The PDK used here is ASAP7 with modified .lib files: the timing, capacitance and power values were changed, while the .lef, .gds and wire RC files are unchanged. All results below are for the modified .lib, and differ from what the original PDK gives.

===== src/rtl/imem_loader_pkg.sv =====
// Shared CPU loader definitions: FSM state encodings, frame marker and IMEM geometry.
// fetch_module indexes instruction memory with pc[12:1], so it uses IMEM_ADDR_W as well.
package imem_loader_pkg;

  localparam int unsigned IMEM_ADDR_W   = 12;
  localparam int unsigned INSTR_W       = 16;
  localparam logic [7:0]  SYNC_BYTE_DEF = 8'hA5;

  typedef logic [2:0] state_t;

  localparam state_t S_IDLE    = 3'd0;
  localparam state_t S_LEN_HI  = 3'd1;
  localparam state_t S_LEN_LO  = 3'd2;
  localparam state_t S_DATA_HI = 3'd3;
  localparam state_t S_DATA_LO = 3'd4;
  localparam state_t S_CHECK   = 3'd5;
  localparam state_t S_RUN     = 3'd6;
  localparam state_t S_ERR     = 3'd7;

  // True from the length field through the checksum byte.
  function automatic logic in_frame(input state_t s);
    return (s == S_LEN_HI) || (s == S_LEN_LO) || (s == S_DATA_HI) ||
           (s == S_DATA_LO) || (s == S_CHECK);
  endfunction

endpackage


===== src/rtl/imem_loader_if.sv =====
// Byte link from the host plus the instruction-memory write port.
// master = host/memory side, slave = imem_loader.
interface imem_loader_if #(
  parameter int unsigned ADDR_W = 12,
  parameter int unsigned DATA_W = 16
);
  logic              rx_valid;
  logic [7:0]        rx_data;
  logic              rx_ready;
  logic              imem_wen;
  logic [ADDR_W-1:0] imem_waddr;
  logic [DATA_W-1:0] imem_wdata;

  modport master (
    output rx_valid, rx_data,
    input  rx_ready, imem_wen, imem_waddr, imem_wdata
  );

  modport slave (
    input  rx_valid, rx_data,
    output rx_ready, imem_wen, imem_waddr, imem_wdata
  );
endinterface


===== src/rtl/imem_loader.sv =====
// Instruction-memory loader: parses SYNC/LEN/DATA/CSUM frames from a byte stream,
// writes 16-bit words sequentially and holds the CPU in reset until an image verifies.
module imem_loader
  import imem_loader_pkg::*;
#(
  parameter int unsigned ADDR_W    = IMEM_ADDR_W,
  parameter int unsigned DATA_W    = INSTR_W,
  parameter logic [7:0]  SYNC_BYTE = SYNC_BYTE_DEF,
  parameter int unsigned MAX_WORDS = 1 << ADDR_W
) (
  input  logic              clock,
  input  logic              reset_n,
  imem_loader_if.slave      bus,
  output logic              cpu_reset,
  output logic              busy,
  output logic              load_err
);

  localparam logic [15:0] MAX_N = 16'(MAX_WORDS);

  state_t            r_state;
  logic              r_rx_ready;
  logic              r_wen;
  logic [ADDR_W-1:0] r_waddr;
  logic [DATA_W-1:0] r_wdata;
  logic              r_cpu_reset;
  logic              r_load_err;
  logic [7:0]        r_len_hi;
  logic [7:0]        r_hi;
  logic [7:0]        r_sum;
  logic [ADDR_W-1:0] r_idx;
  logic [15:0]       r_left;

  logic              w_acc;
  logic [15:0]       w_len;

  assign w_acc = bus.rx_valid & r_rx_ready;
  assign w_len = {r_len_hi, bus.rx_data};

  always_ff @(posedge clock or negedge reset_n) begin
    if (!reset_n) begin
      r_state     <= S_IDLE;
      r_rx_ready  <= 1'b0;
      r_wen       <= 1'b0;
      r_waddr     <= '0;
      r_wdata     <= '0;
      r_cpu_reset <= 1'b1;
      r_load_err  <= 1'b0;
      r_len_hi    <= '0;
      r_hi        <= '0;
      r_sum       <= '0;
      r_idx       <= '0;
      r_left      <= '0;
    end else begin
      r_rx_ready <= 1'b1;
      r_wen      <= 1'b0;
      if (w_acc) begin
        case (r_state)
          S_IDLE, S_RUN, S_ERR: begin
            // Only the marker starts a frame; anything else between frames is dropped.
            if (bus.rx_data == SYNC_BYTE) begin
              r_state     <= S_LEN_HI;
              r_load_err  <= 1'b0;
              r_cpu_reset <= 1'b1;
              r_sum       <= '0;
            end
          end
          S_LEN_HI: begin
            r_len_hi <= bus.rx_data;
            r_state  <= S_LEN_LO;
          end
          S_LEN_LO: begin
            if (w_len > MAX_N) begin
              r_state    <= S_ERR;
              r_load_err <= 1'b1;
            end else if (w_len == 16'd0) begin
              r_state <= S_CHECK;
            end else begin
              r_state <= S_DATA_HI;
              r_left  <= w_len;
              r_idx   <= '0;
            end
          end
          S_DATA_HI: begin
            r_hi    <= bus.rx_data;
            r_sum   <= r_sum + bus.rx_data;
            r_state <= S_DATA_LO;
          end
          S_DATA_LO: begin
            r_wen   <= 1'b1;
            r_wdata <= DATA_W'({r_hi, bus.rx_data});
            r_waddr <= r_idx;
            r_idx   <= r_idx + ADDR_W'(1);
            r_left  <= r_left - 16'd1;
            r_sum   <= r_sum + bus.rx_data;
            r_state <= (r_left == 16'd1) ? S_CHECK : S_DATA_HI;
          end
          S_CHECK: begin
            if (bus.rx_data == r_sum) begin
              r_state     <= S_RUN;
              r_cpu_reset <= 1'b0;
            end else begin
              r_state    <= S_ERR;
              r_load_err <= 1'b1;
            end
          end
          default: r_state <= S_IDLE;
        endcase
      end
    end
  end

  assign bus.rx_ready   = r_rx_ready;
  assign bus.imem_wen   = r_wen;
  assign bus.imem_waddr = r_waddr;
  assign bus.imem_wdata = r_wdata;
  assign cpu_reset      = r_cpu_reset;
  assign load_err       = r_load_err;
  assign busy           = in_frame(r_state);

endmodule


===== src/flat_wrapper.sv =====
// flat-port wrapper written by rule: the top's interface ports become plain ports
module imem_loader_flat import imem_loader_pkg::*;
#(
  parameter int unsigned ADDR_W    = IMEM_ADDR_W,
  parameter int unsigned DATA_W    = INSTR_W,
  parameter logic [7:0]  SYNC_BYTE = SYNC_BYTE_DEF,
  parameter int unsigned MAX_WORDS = 1 << ADDR_W
)
  (clock, reset_n, cpu_reset, busy, load_err, bus_rx_valid, bus_rx_data, bus_rx_ready, bus_imem_wen, bus_imem_waddr, bus_imem_wdata);
  imem_loader_if #(.ADDR_W(ADDR_W), .DATA_W(DATA_W)) bus_i ();
  input  logic clock;
  input  logic reset_n;
  output logic cpu_reset;
  output logic busy;
  output logic load_err;
  input wire logic [$bits(bus_i.rx_valid)-1:0] bus_rx_valid;
  input wire logic [$bits(bus_i.rx_data)-1:0] bus_rx_data;
  output wire logic [$bits(bus_i.rx_ready)-1:0] bus_rx_ready;
  output wire logic [$bits(bus_i.imem_wen)-1:0] bus_imem_wen;
  output wire logic [$bits(bus_i.imem_waddr)-1:0] bus_imem_waddr;
  output wire logic [$bits(bus_i.imem_wdata)-1:0] bus_imem_wdata;
  assign bus_i.rx_valid = bus_rx_valid;
  assign bus_i.rx_data = bus_rx_data;
  assign bus_rx_ready = bus_i.rx_ready;
  assign bus_imem_wen = bus_i.imem_wen;
  assign bus_imem_waddr = bus_i.imem_waddr;
  assign bus_imem_wdata = bus_i.imem_wdata;
  imem_loader #(.ADDR_W(ADDR_W), .DATA_W(DATA_W), .SYNC_BYTE(SYNC_BYTE), .MAX_WORDS(MAX_WORDS)) u_core (.clock(clock), .reset_n(reset_n), .bus(bus_i), .cpu_reset(cpu_reset), .busy(busy), .load_err(load_err));
endmodule

===== config.mk =====
export PLATFORM = asap7
export DESIGN_NAME = imem_loader_flat
export DESIGN_NICKNAME = d
export VERILOG_FILES = /design/src/rtl/imem_loader_pkg.sv /design/src/rtl/imem_loader_if.sv /design/src/rtl/imem_loader.sv /design/src/flat_wrapper.sv
export SDC_FILE = /design/constraint.sdc
export NUM_CORES = 1
export LEC_CHECK = 0
export BUFFER_PORTS_ARGS = -buffer_cell BUFx2_ASAP7_75t_R
export CAP_MARGIN = 10
export CORE_MARGIN = 1
export CORE_UTILIZATION = 55
export CORNER = WC
export DETAILED_ROUTE_END_ITERATION = 7
export GPL_ROUTABILITY_DRIVEN = 0
export GPL_TIMING_DRIVEN = 1
export PLACE_DENSITY = 0.83
export SETUP_SLACK_MARGIN = 20.0
export SYNTH_ARGS = -nofsm -noshare
export SYNTH_HDL_FRONTEND = slang
export SYNTH_SLANG_ARGS = --single-unit
export WC_NLDM_LIB_FILES = /design/modified/asap7sc7p5t_AO_RVT_SS_nldm_211120.lib /design/modified/asap7sc7p5t_INVBUF_RVT_SS_nldm_220122.lib /design/modified/asap7sc7p5t_OA_RVT_SS_nldm_211120.lib /design/modified/asap7sc7p5t_SIMPLE_RVT_SS_nldm_211120.lib /design/modified/asap7sc7p5t_SEQ_RVT_SS_nldm_220123.lib

===== constraint.sdc =====
# times in ps, capacitances in fF
create_clock -name clock -period 815 [get_ports clock]
set_clock_uncertainty 20 [all_clocks]
set_input_delay 244.5 -clock clock [delete_from_list [all_inputs] [get_ports clock]]
set_output_delay 244.5 -clock clock [all_outputs]
set_load 0.5 [all_outputs]

===== asap7_excerpts/config.mk =====
# Excerpt of asap7/config.mk
# The design's config.mk overrides what is set with ?=.
export DONT_USE_CELLS          = *x1p*_ASAP7* *xp*_ASAP7*
export DONT_USE_CELLS          += SDF* ICG*
export PLACE_DENSITY ?= 0.60
export MIN_ROUTING_LAYER       ?= M2
export MIN_CLK_ROUTING_LAYER   ?= M4
export MAX_ROUTING_LAYER       ?= M7

===== asap7_excerpts/tech.lef =====
# Excerpt of asap7/lef/asap7_tech_1x_201209.lef
LAYER M1
  TYPE ROUTING ;
  DIRECTION VERTICAL ;
  PITCH 0.036 ;
  WIDTH 0.018 ;
END M1
LAYER M2
  TYPE ROUTING ;
  DIRECTION HORIZONTAL ;
  WIDTH 0.018 ;
  PITCH 0.045 0.036 ;
END M2
LAYER M3
  TYPE ROUTING ;
  DIRECTION VERTICAL ;
  PITCH 0.036 ;
  WIDTH 0.018 ;
END M3
LAYER M4
  TYPE ROUTING ;
  DIRECTION HORIZONTAL ;
  PITCH 0.048 ;
  WIDTH 0.024 ;
END M4
LAYER M5
  TYPE ROUTING ;
  DIRECTION VERTICAL ;
  PITCH 0.048 ;
  WIDTH 0.024 ;
END M5
LAYER M6
  TYPE ROUTING ;
  DIRECTION HORIZONTAL ;
  PITCH 0.064 ;
  WIDTH 0.032 ;
END M6
LAYER M7
  TYPE ROUTING ;
  DIRECTION VERTICAL ;
  PITCH 0.064 ;
  WIDTH 0.032 ;
  TYPE ROUTING ;
  DIRECTION VERTICAL ;
END M7
# Excerpt of asap7/lef/asap7sc7p5t_28_R_1x_220121a.lef
SITE asap7sc7p5t
  CLASS CORE ;
  SIZE 0.054 BY 0.270 ;
END asap7sc7p5t

===== asap7_excerpts/setRC.tcl =====
# Excerpt of asap7/setRC.tcl
# Resistance in kohm and capacitance in fF, per um of wire. Final timing uses extracted values instead.
set_layer_rc -layer M2 -resistance 4.62311E-02 -capacitance 1.84542E-01
set_layer_rc -layer M3 -resistance 3.63251E-02 -capacitance 1.53955E-01
set_layer_rc -layer M4 -resistance 2.03083E-02 -capacitance 1.89434E-01
set_layer_rc -layer M5 -resistance 1.93005E-02 -capacitance 1.71593E-01
set_layer_rc -layer M6 -resistance 1.18619E-02 -capacitance 1.76146E-01
set_layer_rc -layer M7 -resistance 1.25311E-02 -capacitance 1.47030E-01
set_wire_rc -signal -resistance 3.23151E-02 -capacitance 1.73323E-01
set_wire_rc -clock -resistance 5.13971E-02 -capacitance 1.44549E-01

===== asap7_excerpts/modified/cells.lib =====
/* modified .lib (not the original values) */
/* Excerpt of the modified library that the flow read. Cells: for some kinds of gate, the type with
   the most total area after synthesis. Some cells of the worst setup path after synthesis are
   included. Some of that path's arcs have their delay table, with only the index points near the
   path's slews and loads. Where several tables fit an arc's edges, the slowest sets its delay;
   tables that set no delay on this path are left out. The other tables are samples, cut to their
   first index points. Units and nominal conditions, the same in each file, are given once. Other
   cells, attributes and tables are omitted. */
/* /design/modified/asap7sc7p5t_AO_RVT_SS_nldm_211120.lib (modified) */
library (asap7sc7p5t_AO_RVT_SS_nldm_211120) {
  delay_model : table_lookup;
  capacitive_load_unit (1,ff);
  leakage_power_unit : "1pW";
  time_unit : "1ps";
  voltage_unit : "1V";
  nom_voltage : 0.63;
  lu_table_template (delay_template_7x7_x1) {
    variable_1 : input_net_transition;
    variable_2 : total_output_net_capacitance;
  }
  cell (AO21x1_ASAP7_75t_R) {
    area : 0.08748;
    leakage_power () {
      value : 2313.58;
    }
    pin (Y) {
      direction : output;
      function : "(A1 * A2) + (B)";
    }
    pin (A1) {
      direction : input;
      capacitance : 0.380734;
    }
    pin (A2) {
      direction : input;
      capacitance : 0.390906;
    }
    pin (B) {
      direction : input;
      capacitance : 0.391564;
    }
  }
  cell (AO221x1_ASAP7_75t_R) {
    area : 0.1458;
    pin (Y) {
      direction : output;
      function : "(A1 * A2) + (B1 * B2) + (C)";
      timing () {
        related_pin : "A2";
        timing_sense : positive_unate;
        timing_type : combinational;
        when : "(A1 * B1 * !B2 * !C)";
        cell_fall (delay_template_7x7_x1) {
          index_1 ("5, 10, 20");
          index_2 ("0.72, 1.44");
          values ( \
            "66.7533, 75.0405", \
            "68.8188, 77.1121", \
            "72.1536, 80.474" \
          );
        }
      }
    }
    pin (A1) {
      direction : input;
      capacitance : 0.323495;
    }
    pin (A2) {
      direction : input;
      capacitance : 0.299454;
    }
    pin (B1) {
      direction : input;
      capacitance : 0.357905;
    }
    pin (B2) {
      direction : input;
      capacitance : 0.333785;
    }
    pin (C) {
      direction : input;
      capacitance : 0.331442;
    }
  }
}
/* /design/modified/asap7sc7p5t_INVBUF_RVT_SS_nldm_220122.lib (modified) */
library (asap7sc7p5t_INVBUF_RVT_SS_nldm_211120) {
  lu_table_template (delay_template_7x7_x1) {
    variable_1 : input_net_transition;
    variable_2 : total_output_net_capacitance;
  }
  cell (BUFx2_ASAP7_75t_R) {
    area : 0.0729;
    leakage_power () {
      value : 3847.24;
    }
    pin (Y) {
      direction : output;
      function : "A";
    }
    pin (A) {
      direction : input;
      capacitance : 0.36468;
    }
  }
  cell (BUFx3_ASAP7_75t_R) {
    area : 0.08748;
    pin (Y) {
      direction : output;
      function : "A";
      timing () {
        related_pin : "A";
        timing_sense : positive_unate;
        timing_type : combinational;
        cell_fall (delay_template_7x7_x1) {
          index_1 ("5, 10");
          index_2 ("2.88, 5.76");
          values ( \
            "38.0539, 45.6997", \
            "40.255, 47.8694" \
          );
        }
      }
    }
    pin (A) {
      direction : input;
      capacitance : 0.423149;
    }
  }
  cell (INVx1_ASAP7_75t_R) {
    area : 0.04374;
    leakage_power () {
      value : 1421.39;
    }
    pin (Y) {
      direction : output;
      function : "!A";
      timing () {
        related_pin : "A";
        timing_sense : negative_unate;
        timing_type : combinational;
        cell_fall (delay_template_7x7_x1) {
          index_1 ("40, 80");
          index_2 ("0.72, 1.44, 2.88");
          values ( \
            "20.6573, 27.0635, 36.7128", \
            "27.8583, 37.0931, 50.632" \
          );
        }
      }
    }
    pin (A) {
      direction : input;
      capacitance : 0.463013;
    }
  }
}
/* /design/modified/asap7sc7p5t_OA_RVT_SS_nldm_211120.lib (modified) */
library (asap7sc7p5t_OA_RVT_SS_nldm_211120) {
  lu_table_template (delay_template_7x7_x1) {
    variable_1 : input_net_transition;
    variable_2 : total_output_net_capacitance;
  }
  power_lut_template (power_template_7x7_x1) {
    variable_1 : input_transition_time;
    variable_2 : total_output_net_capacitance;
  }
  cell (OA211x2_ASAP7_75t_R) {
    area : 0.11664;
    pin (Y) {
      direction : output;
      function : "(A1 * B * C) + (A2 * B * C)";
      timing () {
        related_pin : "C";
        timing_sense : positive_unate;
        timing_type : combinational;
        when : "(A1 * A2 * B)";
        cell_fall (delay_template_7x7_x1) {
          index_1 ("20, 40");
          index_2 ("1.44, 2.88");
          values ( \
            "75.9223, 83.8504", \
            "85.275, 93.1586" \
          );
        }
      }
    }
    pin (A1) {
      direction : input;
      capacitance : 0.429892;
    }
    pin (A2) {
      direction : input;
      capacitance : 0.457333;
    }
    pin (B) {
      direction : input;
      capacitance : 0.346695;
    }
    pin (C) {
      direction : input;
      capacitance : 0.356398;
    }
  }
  cell (OA21x2_ASAP7_75t_R) {
    area : 0.10206;
    leakage_power () {
      value : 5016.32;
    }
    pin (Y) {
      direction : output;
      function : "(A1 * B) + (A2 * B)";
      internal_power () {
        related_pin : "B";
        when : "(!A1 * A2)";
        rise_power (power_template_7x7_x1) {
          index_1 ("5, 10");
          index_2 ("1.44, 2.88, 5.76");
          values ( \
            "0.118382, 0.123583, 0.128428", \
            "0.116726, 0.121743, 0.126672" \
          );
        }
      }
    }
    pin (A1) {
      direction : input;
      capacitance : 0.487355;
    }
    pin (A2) {
      direction : input;
      capacitance : 0.515778;
    }
    pin (B) {
      direction : input;
      capacitance : 0.505028;
    }
  }
}
/* /design/modified/asap7sc7p5t_SIMPLE_RVT_SS_nldm_211120.lib (modified) */
library (asap7sc7p5t_SIMPLE_RVT_SS_nldm_211120) {
  lu_table_template (delay_template_7x7_x1) {
    variable_1 : input_net_transition;
    variable_2 : total_output_net_capacitance;
  }
  power_lut_template (power_template_7x7_x1) {
    variable_1 : input_transition_time;
    variable_2 : total_output_net_capacitance;
  }
  cell (AND2x2_ASAP7_75t_R) {
    area : 0.08748;
    leakage_power () {
      value : 3590.95;
    }
    pin (Y) {
      direction : output;
      function : "(A * B)";
    }
    pin (A) {
      direction : input;
      capacitance : 0.407221;
    }
    pin (B) {
      direction : input;
      capacitance : 0.446253;
    }
  }
  cell (AND3x1_ASAP7_75t_R) {
    area : 0.08748;
    pin (Y) {
      direction : output;
      function : "(A * B * C)";
      timing () {
        related_pin : "C";
        timing_sense : positive_unate;
        timing_type : combinational;
        cell_rise (delay_template_7x7_x1) {
          index_1 ("10, 20, 40");
          index_2 ("0.72, 1.44");
          values ( \
            "53.7778, 62.7418", \
            "56.9368, 65.8593", \
            "62.6754, 71.6326" \
          );
        }
      }
    }
    pin (A) {
      direction : input;
      capacitance : 0.499288;
    }
    pin (B) {
      direction : input;
      capacitance : 0.465131;
    }
    pin (C) {
      direction : input;
      capacitance : 0.464412;
    }
  }
  cell (FAx1_ASAP7_75t_R) {
    area : 0.20412;
    pin (CON) {
      direction : output;
      function : "(!A * !B) + (!A * !CI) + (!B * !CI)";
      timing () {
        related_pin : "CI";
        timing_sense : negative_unate;
        timing_type : combinational;
        when : "(!A * B)";
        cell_rise (delay_template_7x7_x1) {
          index_1 ("10, 20, 40");
          index_2 ("0.72, 1.44, 2.88");
          values ( \
            "25.7928, 34.1675, 50.5029", \
            "28.1714, 36.5522, 52.9697", \
            "33.5799, 41.8356, 58.4199" \
          );
        }
      }
    }
    pin (SN) {
      direction : output;
      function : "(A * B * !CI) + (A * !B * CI) + (!A * B * CI) + (!A * !B * !CI)";
    }
    pin (A) {
      direction : input;
      capacitance : 1.21062;
    }
    pin (B) {
      direction : input;
      capacitance : 1.32463;
    }
    pin (CI) {
      direction : input;
      capacitance : 1.00519;
    }
  }
  cell (MAJx2_ASAP7_75t_R) {
    area : 0.13122;
    leakage_power () {
      value : 2663.74;
    }
    pin (Y) {
      direction : output;
      function : "(A * B) + (A * C) + (B * C)";
    }
    pin (A) {
      direction : input;
      capacitance : 0.400234;
    }
    pin (B) {
      direction : input;
      capacitance : 0.753286;
    }
    pin (C) {
      direction : input;
      capacitance : 0.635487;
    }
  }
  cell (NAND2x1_ASAP7_75t_R) {
    area : 0.08748;
    leakage_power () {
      value : 1988.8;
    }
    pin (Y) {
      direction : output;
      function : "(!A) + (!B)";
      timing () {
        related_pin : "A";
        timing_sense : negative_unate;
        timing_type : combinational;
        cell_rise (delay_template_7x7_x1) {
          index_1 ("5, 10");
          index_2 ("0.72, 1.44");
          values ( \
            "13.7375, 18.0935", \
            "15.2465, 19.6399" \
          );
        }
      }
      internal_power () {
        related_pin : "B";
        rise_power (power_template_7x7_x1) {
          index_1 ("5, 10, 20");
          index_2 ("0.72, 1.44, 2.88");
          values ( \
            "0.116125, 0.119758, 0.1224", \
            "0.111356, 0.115904, 0.119054", \
            "0.107653, 0.110106, 0.114698" \
          );
        }
      }
    }
    pin (A) {
      direction : input;
      capacitance : 0.767666;
    }
    pin (B) {
      direction : input;
      capacitance : 0.767289;
    }
  }
  cell (NOR2x1_ASAP7_75t_R) {
    area : 0.08748;
    leakage_power () {
      value : 1325.48;
    }
    pin (Y) {
      direction : output;
      function : "(!A * !B)";
      timing () {
        related_pin : "A";
        timing_sense : negative_unate;
        timing_type : combinational;
        cell_rise (delay_template_7x7_x1) {
          index_1 ("5, 10, 20");
          index_2 ("0.72, 1.44, 2.88");
          values ( \
            "23.5665, 31.4252, 46.971", \
            "26.3248, 34.2418, 49.8515", \
            "31.0997, 39.0758, 54.7805" \
          );
        }
      }
    }
    pin (A) {
      direction : input;
      capacitance : 0.911999;
    }
    pin (B) {
      direction : input;
      capacitance : 0.926984;
    }
  }
  cell (OR3x1_ASAP7_75t_R) {
    area : 0.08748;
    leakage_power () {
      value : 1646.38;
    }
    pin (Y) {
      direction : output;
      function : "(A) + (B) + (C)";
      timing () {
        related_pin : "A";
        timing_sense : positive_unate;
        timing_type : combinational;
        cell_rise (delay_template_7x7_x1) {
          index_1 ("5, 10");
          index_2 ("0.72, 1.44");
          values ( \
            "19.0583, 23.8864", \
            "20.786, 25.6379" \
          );
        }
      }
    }
    pin (A) {
      direction : input;
      capacitance : 0.543687;
    }
    pin (B) {
      direction : input;
      capacitance : 0.505794;
    }
    pin (C) {
      direction : input;
      capacitance : 0.50631;
    }
  }
  cell (TIEHIx1_ASAP7_75t_R) {
    area : 0.04374;
    leakage_power () {
      value : 1.9862;
    }
    pin (H) {
      direction : output;
      function : "1";
    }
  }
  cell (XNOR2x2_ASAP7_75t_R) {
    area : 0.16038;
    leakage_power () {
      value : 4231.15;
    }
    pin (Y) {
      direction : output;
      function : "(A * B) + (!A * !B)";
    }
    pin (A) {
      direction : input;
      capacitance : 0.685665;
    }
    pin (B) {
      direction : input;
      capacitance : 0.652681;
    }
  }
  cell (XOR2x2_ASAP7_75t_R) {
    area : 0.16038;
    pin (Y) {
      direction : output;
      function : "(A * !B) + (!A * B)";
      timing () {
        related_pin : "B";
        timing_sense : negative_unate;
        timing_type : combinational;
        when : "A";
        cell_rise (delay_template_7x7_x1) {
          index_1 ("20, 40, 80");
          index_2 ("1.44, 2.88, 5.76");
          values ( \
            "52.2259, 58.0893, 68.183", \
            "58.7346, 64.5819, 74.6925", \
            "68.4412, 74.2738, 84.4018" \
          );
        }
      }
    }
    pin (A) {
      direction : input;
      capacitance : 0.643914;
    }
    pin (B) {
      direction : input;
      capacitance : 0.684879;
    }
  }
}
/* /design/modified/asap7sc7p5t_SEQ_RVT_SS_nldm_220123.lib (modified) */
library (asap7sc7p5t_SEQ_RVT_SS_nldm_220123) {
  lu_table_template (delay_template_7x7) {
    variable_1 : input_net_transition;
    variable_2 : total_output_net_capacitance;
  }
  power_lut_template (passive_power_template_7x1) {
    variable_1 : input_transition_time;
  }
  cell (DFFASRHQNx1_ASAP7_75t_R) {
    area : 0.37908;
    leakage_power () {
      value : 7768.52;
    }
    pin (QN) {
      direction : output;
      function : "IQN";
      timing () {
        related_pin : "CLK";
        timing_sense : non_unate;
        timing_type : rising_edge;
        cell_rise (delay_template_7x7) {
          index_1 ("5, 10");
          index_2 ("0.72, 1.44");
          values ( \
            "76.1652, 84.3773", \
            "78.0256, 86.2526" \
          );
        }
      }
    }
    pin (CLK) {
      direction : input;
      capacitance : 0.360205;
      internal_power () {
        when : "(!D * !RESETN * !SETN * !QN)";
        rise_power (passive_power_template_7x1) {
          index_1 ("5, 10");
          values ( \
            "0.218636, 0.217017" \
          );
        }
      }
    }
    pin (D) {
      direction : input;
      capacitance : 0.438083;
    }
    pin (RESETN) {
      direction : input;
      capacitance : 0.584341;
    }
    pin (SETN) {
      direction : input;
      capacitance : 0.85192;
    }
    ff (IQN,IQNN) {
      clear : "!SETN";
      clocked_on : "CLK";
      next_state : "!D";
      preset : "!RESETN";
    }
  }
}

(results with the modified .lib)
The excerpt's cells in the synthesized netlist
Cells by type: DFFASRHQNx1 (count 87, area 32.980 um2); OA21x2 (count 53, area 5.409 um2); NAND2x1 (count 57, area 4.986 um2); BUFx2 (count 53, area 3.864 um2); AO21x1 (count 41, area 3.587 um2); INVx1 (count 63, area 2.756 um2); AND2x2 (count 24, area 2.100 um2); XNOR2x2 (count 12, area 1.925 um2); AND3x1 (count 17, area 1.487 um2); AO221x1 (count 10, area 1.458 um2); OR3x1 (count 11, area 0.962 um2); NOR2x1 (count 7, area 0.612 um2); OA211x2 (count 5, area 0.583 um2); BUFx3 (count 6, area 0.525 um2); MAJx2 (count 2, area 0.262 um2); FAx1 (count 1, area 0.204 um2); XOR2x2 (count 1, area 0.160 um2); TIEHIx1 (count 1, area 0.044 um2); other types (27) (count 89, area 11.081 um2); total (count 540, area 74.985 um2).

Cell delays on the worst setup path before layout
OpenSTA, ideal clock, no wires.

Kind: input-to-reg. Arrival at the input port: 244.5 ps.

Arcs: BUFx3 (pins A->Y, transitions fall->fall, input transition 0.0 ps, fanout 10, output load 5.21 fF, arc delay 42.1 ps); AND2x2 (pins B->Y, transitions fall->fall, input transition 33.3 ps, fanout 1, output load 1.01 fF, arc delay 56.4 ps); FAx1 (pins CI->CON, transitions fall->rise, input transition 20.5 ps, fanout 2, output load 1.12 fF, arc delay 32.9 ps); INVx1 (pins A->Y, transitions rise->fall, input transition 57.5 ps, fanout 1, output load 0.63 fF, arc delay 22.9 ps); MAJx2 (pins C->Y, transitions fall->fall, input transition 23.7 ps, fanout 2, output load 0.69 fF, arc delay 38.5 ps); AO221x1 (pins A2->Y, transitions fall->fall, input transition 13.6 ps, fanout 1, output load 0.35 fF, arc delay 65.8 ps); OA211x2 (pins C->Y, transitions fall->fall, input transition 23.3 ps, fanout 1, output load 0.68 fF, arc delay 73.3 ps); XOR2x2 (pins B->Y, transitions fall->rise, input transition 26.0 ps, fanout 2, output load 1.30 fF, arc delay 53.6 ps); AND3x1 (pins C->Y, transitions rise->rise, input transition 18.7 ps, fanout 1, output load 0.39 fF, arc delay 52.4 ps); AO21x1 (pins B->Y, transitions rise->rise, input transition 25.4 ps, fanout 1, output load 0.36 fF, arc delay 36.2 ps); BUFx2 (pins A->Y, transitions rise->rise, input transition 19.9 ps, fanout 1, output load 0.44 fF, arc delay 35.4 ps).

Arrival: 753.9 ps. Required time: 760.5 ps. Path slack: 6.7 ps.

(results with the modified .lib)
==> insert_results.sql <==
INSERT INTO impl_metrics (metric_group, metric, value, unit) VALUES
('run', 'cap_violations', '0', ''),
('cts', 'cts_made_buffers', '9', ''),
('power_and_ir_drop', 'total_power', '433', 'uW'),
('cts', 'cts.htree.levels', '3', ''),
('timing', 'unrepaired_setup_endpoints_after_global_routing', 'no', ''),
('yosys', 'synth.distinct_cells', '45', ''),
('global_route', 'grt-ovfl-total', '0', ''),
('route', 'route.detailed.drc', '0', ''),
('timing', 'max_freq', '1320', 'MHz'),
('route', 'routed_wirelength', '1.33', 'mm'),
('floorplanning', 'floorplan.initialDensity', '57.0', '%'),
('yosys', 'syn-cell-area', '75.0', 'um^2'),
('yosys', 'postSynth.topFlopCell', 'DFFASRHQNx1_ASAP7_75t_R', ''),
('floorplanning', 'core.rowCount', '42', ''),
('timing', 'max_slew_headroom', '29.8', '%'),
('critical_path', 'timing.critical_path.from', 'u_core.r_state[1]$_DFFE_PN0P_', ''),
('critical_path', 'setup.worst_path.end', 'busy', ''),
('route', 'first_pass_iters', '4', ''),
('yosys', 'main_combinational_cell_family_by_area_after_synthesis', 'compound AO/OA/AOI/OAI gates', ''),
('critical_path', 'worst-endpoint-arrival', '493', 'ps'),
('yosys', 'synth-compound-area-share', '23.6', '%'),
('place', 'io_buffer_count', '43', ''),
('cts', 'clock_tree.root_cell', 'BUFx4_ASAP7_75t_R', ''),
('route', 'wl_m2', '471', 'um'),
('min_path', 'hold_class', 'flip-flop to flip-flop', ''),
('finish', 'area_growth', '11.1', '%'),
('finish', 'fraction_of_layout_cells_with_a_size_suffix_above_1', '30.5', '%'),
('timing', 'final_hold_violating_endpoints', '0', ''),
('yosys', 'ffs_w_async_s_r_synth', '100', '%'),
('critical_path', 'cp-end-kind', 'primary output', ''),
('yosys', 'synth_seq_cells', '87', ''),
('yosys', 'syn-instance-count', '540', ''),
('yosys', 'postSynthAreaPerCell', '0.139', 'um^2'),
('global_route', 'gr-usage-all-layers', '9.39', '%'),
('critical_path', 'reg2reg_setup_slack', '133', 'ps'),
('finish', 'antenna_diode_count', '0', ''),
('power_and_ir_drop', 'max_vdd_drop', '1.49', 'mV'),
('yosys', 'synth_commonest_cells', '87 x DFFASRHQNx1_ASAP7_75t_R, 63 x INVx1_ASAP7_75t_R, 57 x NAND2x1_ASAP7_75t_R', ''),
('finish', 'post-route-cell-area', '83.3', 'um^2'),
('timing', 'final.min_clock_period', '757', 'ps'),
('timing', 'finalCritPeriodShare', '92.9', '%'),
('yosys', 'top_post_synthesis_cells_by_area', 'DFFASRHQNx1_ASAP7_75t_R 44%, OA21x2_ASAP7_75t_R 7.2%, NAND2x1_ASAP7_75t_R 6.6%, BUFx2_ASAP7_75t_R 5.2%, AO21x1_ASAP7_75t_R 4.8%', ''),
('yosys', 'post-synth-top-area-cell', 'DFFASRHQNx1_ASAP7_75t_R', ''),
('finish', 'finish.cell_count_without_fillers', '724', ''),
('route', 'drt_iter0_drc', '131', ''),
('route', 'route.m3.wl', '699', 'um'),
('floorplanning', 'placeableCoreArea', '132', 'um^2'),
('route', 'via_per_inst', '6.87', ''),
('cts', 'clk-insertion-delay-late', '127', 'ps'),
('finish', 'number_of_nets_in_the_finished_design', '647', ''),
('power_and_ir_drop', 'cellLeakagePower', '1400', 'nW'),
('outcome', 'run_status', 'finished, final reports clean', ''),
('cts', 'cts-root-to-sink-buffers', '2', ''),
('timing', 'fin_setup_tns', '0', 'ps'),
('global_route', 'grt_first_pass_wirelength', '2.22', 'mm'),
('yosys', 'yosys.area_share.xor_xnor', '3.01', '%'),
('critical_path', 'crit_type', 'flip-flop to primary output', ''),
('place', 'place.detailed.instances', '707', ''),
('cts', 'cts_tree', 'done', ''),
('global_route', 'grt_pass1_vias', '4684', ''),
('floorplanning', 'die_w', '13.7', 'um'),
('place', 'dp.final_hpwl', '967', 'um'),
('global_route', 'grt_start_max_net_pins', '49', ''),
('floorplanning', 'dieHeight', '13.7', 'um'),
('yosys', 'yosys.area_share.adder', '0.622', '%'),
('min_path', 'hold_path_depth', '1', ''),
('route', 'route.vias.total', '4976', ''),
('critical_path', 'critical_path_peak_fanout', '5', ''),
('yosys', 'netlist.area_leader.share', '44.0', '%'),
('yosys', 'synth-seq-area-share', '44.0', '%'),
('route', 'drt.antenna.violating_nets', '0', '');
worst max-delay path, stage by stage, from the launching register on:
cell and delay, ps:
DFFASRHQNx1_ASAP7_75t_R 110, INVx1_ASAP7_75t_R 48, AND2x2_ASAP7_75t_R 64, AO21x1_ASAP7_75t_R 79
BUFx2_ASAP7_75t_R 65
report_power, final:
| part | total, mW | leakage, nW | switching (mW) | internal, mW |
|---|---|---|---|---|
| combinational | 0.180 | 942 | 0.0798 | 0.0997 |
| sequential | 0.208 | 411 | 0.0378 | 0.169 |
| clock | 0.0454 | 47.5 | 0.0277 | 0.0177 |
registers in the layout, indices dropped and copies added (netlist names):
register               flops
u_core.bus.imem_waddr     12
u_core.bus.imem_wdata     16
u_core.bus.imem_wen        1
u_core.bus.rx_ready        1
u_core.cpu_reset           1
u_core.load_err            1
u_core.r_hi                8
u_core.r_idx              12
u_core.r_left             16
u_core.r_len_hi            8
u_core.r_state             3
u_core.r_sum               8
routing by layer:
layer  part of all wire (%)  track usage (%)
M4                      9.9             2.37
M3                       52             19.4
M7                        0                0
M2                       35             21.3
M5                      2.2             2.91
M6                        0                0
logic make-up (layout without fill, tap and decap cells):
group	count (synthesis)	count (layout)
AOI/OAI and AO/OA	160	160
and+or+nand+nor	147	147
xor gates and xnor gates	14	14
other	1	88
adders and majority gates	3	3
buffers and inverters	128	141
DFF	87	87
what timing repair did:
item,4_1_cts,5_1_grt
hold buffers,0,0
resized for setup,0,0
setup buffers,1,0
setup endpoints to repair,1,0
how the worst min path moves through the flow:
stage / from / to
finish: u_core.r_left[13]$_DFFE_PN0P_ / u_core.r_left[13]$_DFFE_PN0P_
global route: u_core.r_left[13]$_DFFE_PN0P_ / u_core.r_left[13]$_DFFE_PN0P_
CTS: u_core.r_left[13]$_DFFE_PN0P_ / u_core.r_left[13]$_DFFE_PN0P_
detailed placement: u_core.r_left[13]$_DFFE_PN0P_ / u_core.r_left[13]$_DFFE_PN0P_
global placement: u_core.r_left[13]$_DFFE_PN0P_ / u_core.r_left[13]$_DFFE_PN0P_
floorplan: u_core.r_left[13]$_DFFE_PN0P_ / u_core.r_left[13]$_DFFE_PN0P_
per-stage QoR:
step           worst slack (ps)  hold slack, ps  utilization [%]
4_1_cts                    58.4            67.0             63.3
3_5_place_dp               4.37            67.2             62.0
6_report                   57.8            66.5             63.3
2_1_floorplan              18.4            62.5                -
5_1_grt                    37.0            69.8             63.3
3_3_place_gp               11.3            67.2             62.0
layout make-up:
| type | count | area (um^2) |
|---|---|---|
| Tie cell | 88 | 3.85 |
| Inverter | 64 | 2.84 |
| Multi-Input combinational cell | 324 | 33.9 |
| Clock buffer | 13 | 1.30 |
| Fill cell | 640 | 48.4 |
| Tap cell | 84 | 2.45 |
| Sequential cell | 87 | 33.0 |
| Clock inverter | 3 | 0.204 |
| Timing Repair Buffer | 61 | 5.79 |
cells in the final DEF (no fill, tap or decap), drive strengths merged, types with 2 or more instances in the layout:
cell	synthesis	routed
OR5	3	3
XNOR2	13	13
AO221	10	10
MAJ	2	2
AND4	7	7
OA211	5	5
OR4	6	6
BUF	64	74
OR2	11	11
INV	64	67
AO211	2	2
AOI211	3	3
AO22	2	2
NAND2	57	57
AO32	3	3
TIEHI	1	88
NOR2	7	7
AND2	25	25
AND3	17	17
OAI21	18	18
AOI21	16	16
OAI22	2	2
AO21	42	42
OR3	11	11
OA21	53	53
DFFASRHQN	87	87
Power figures use the tool's default switching activity.
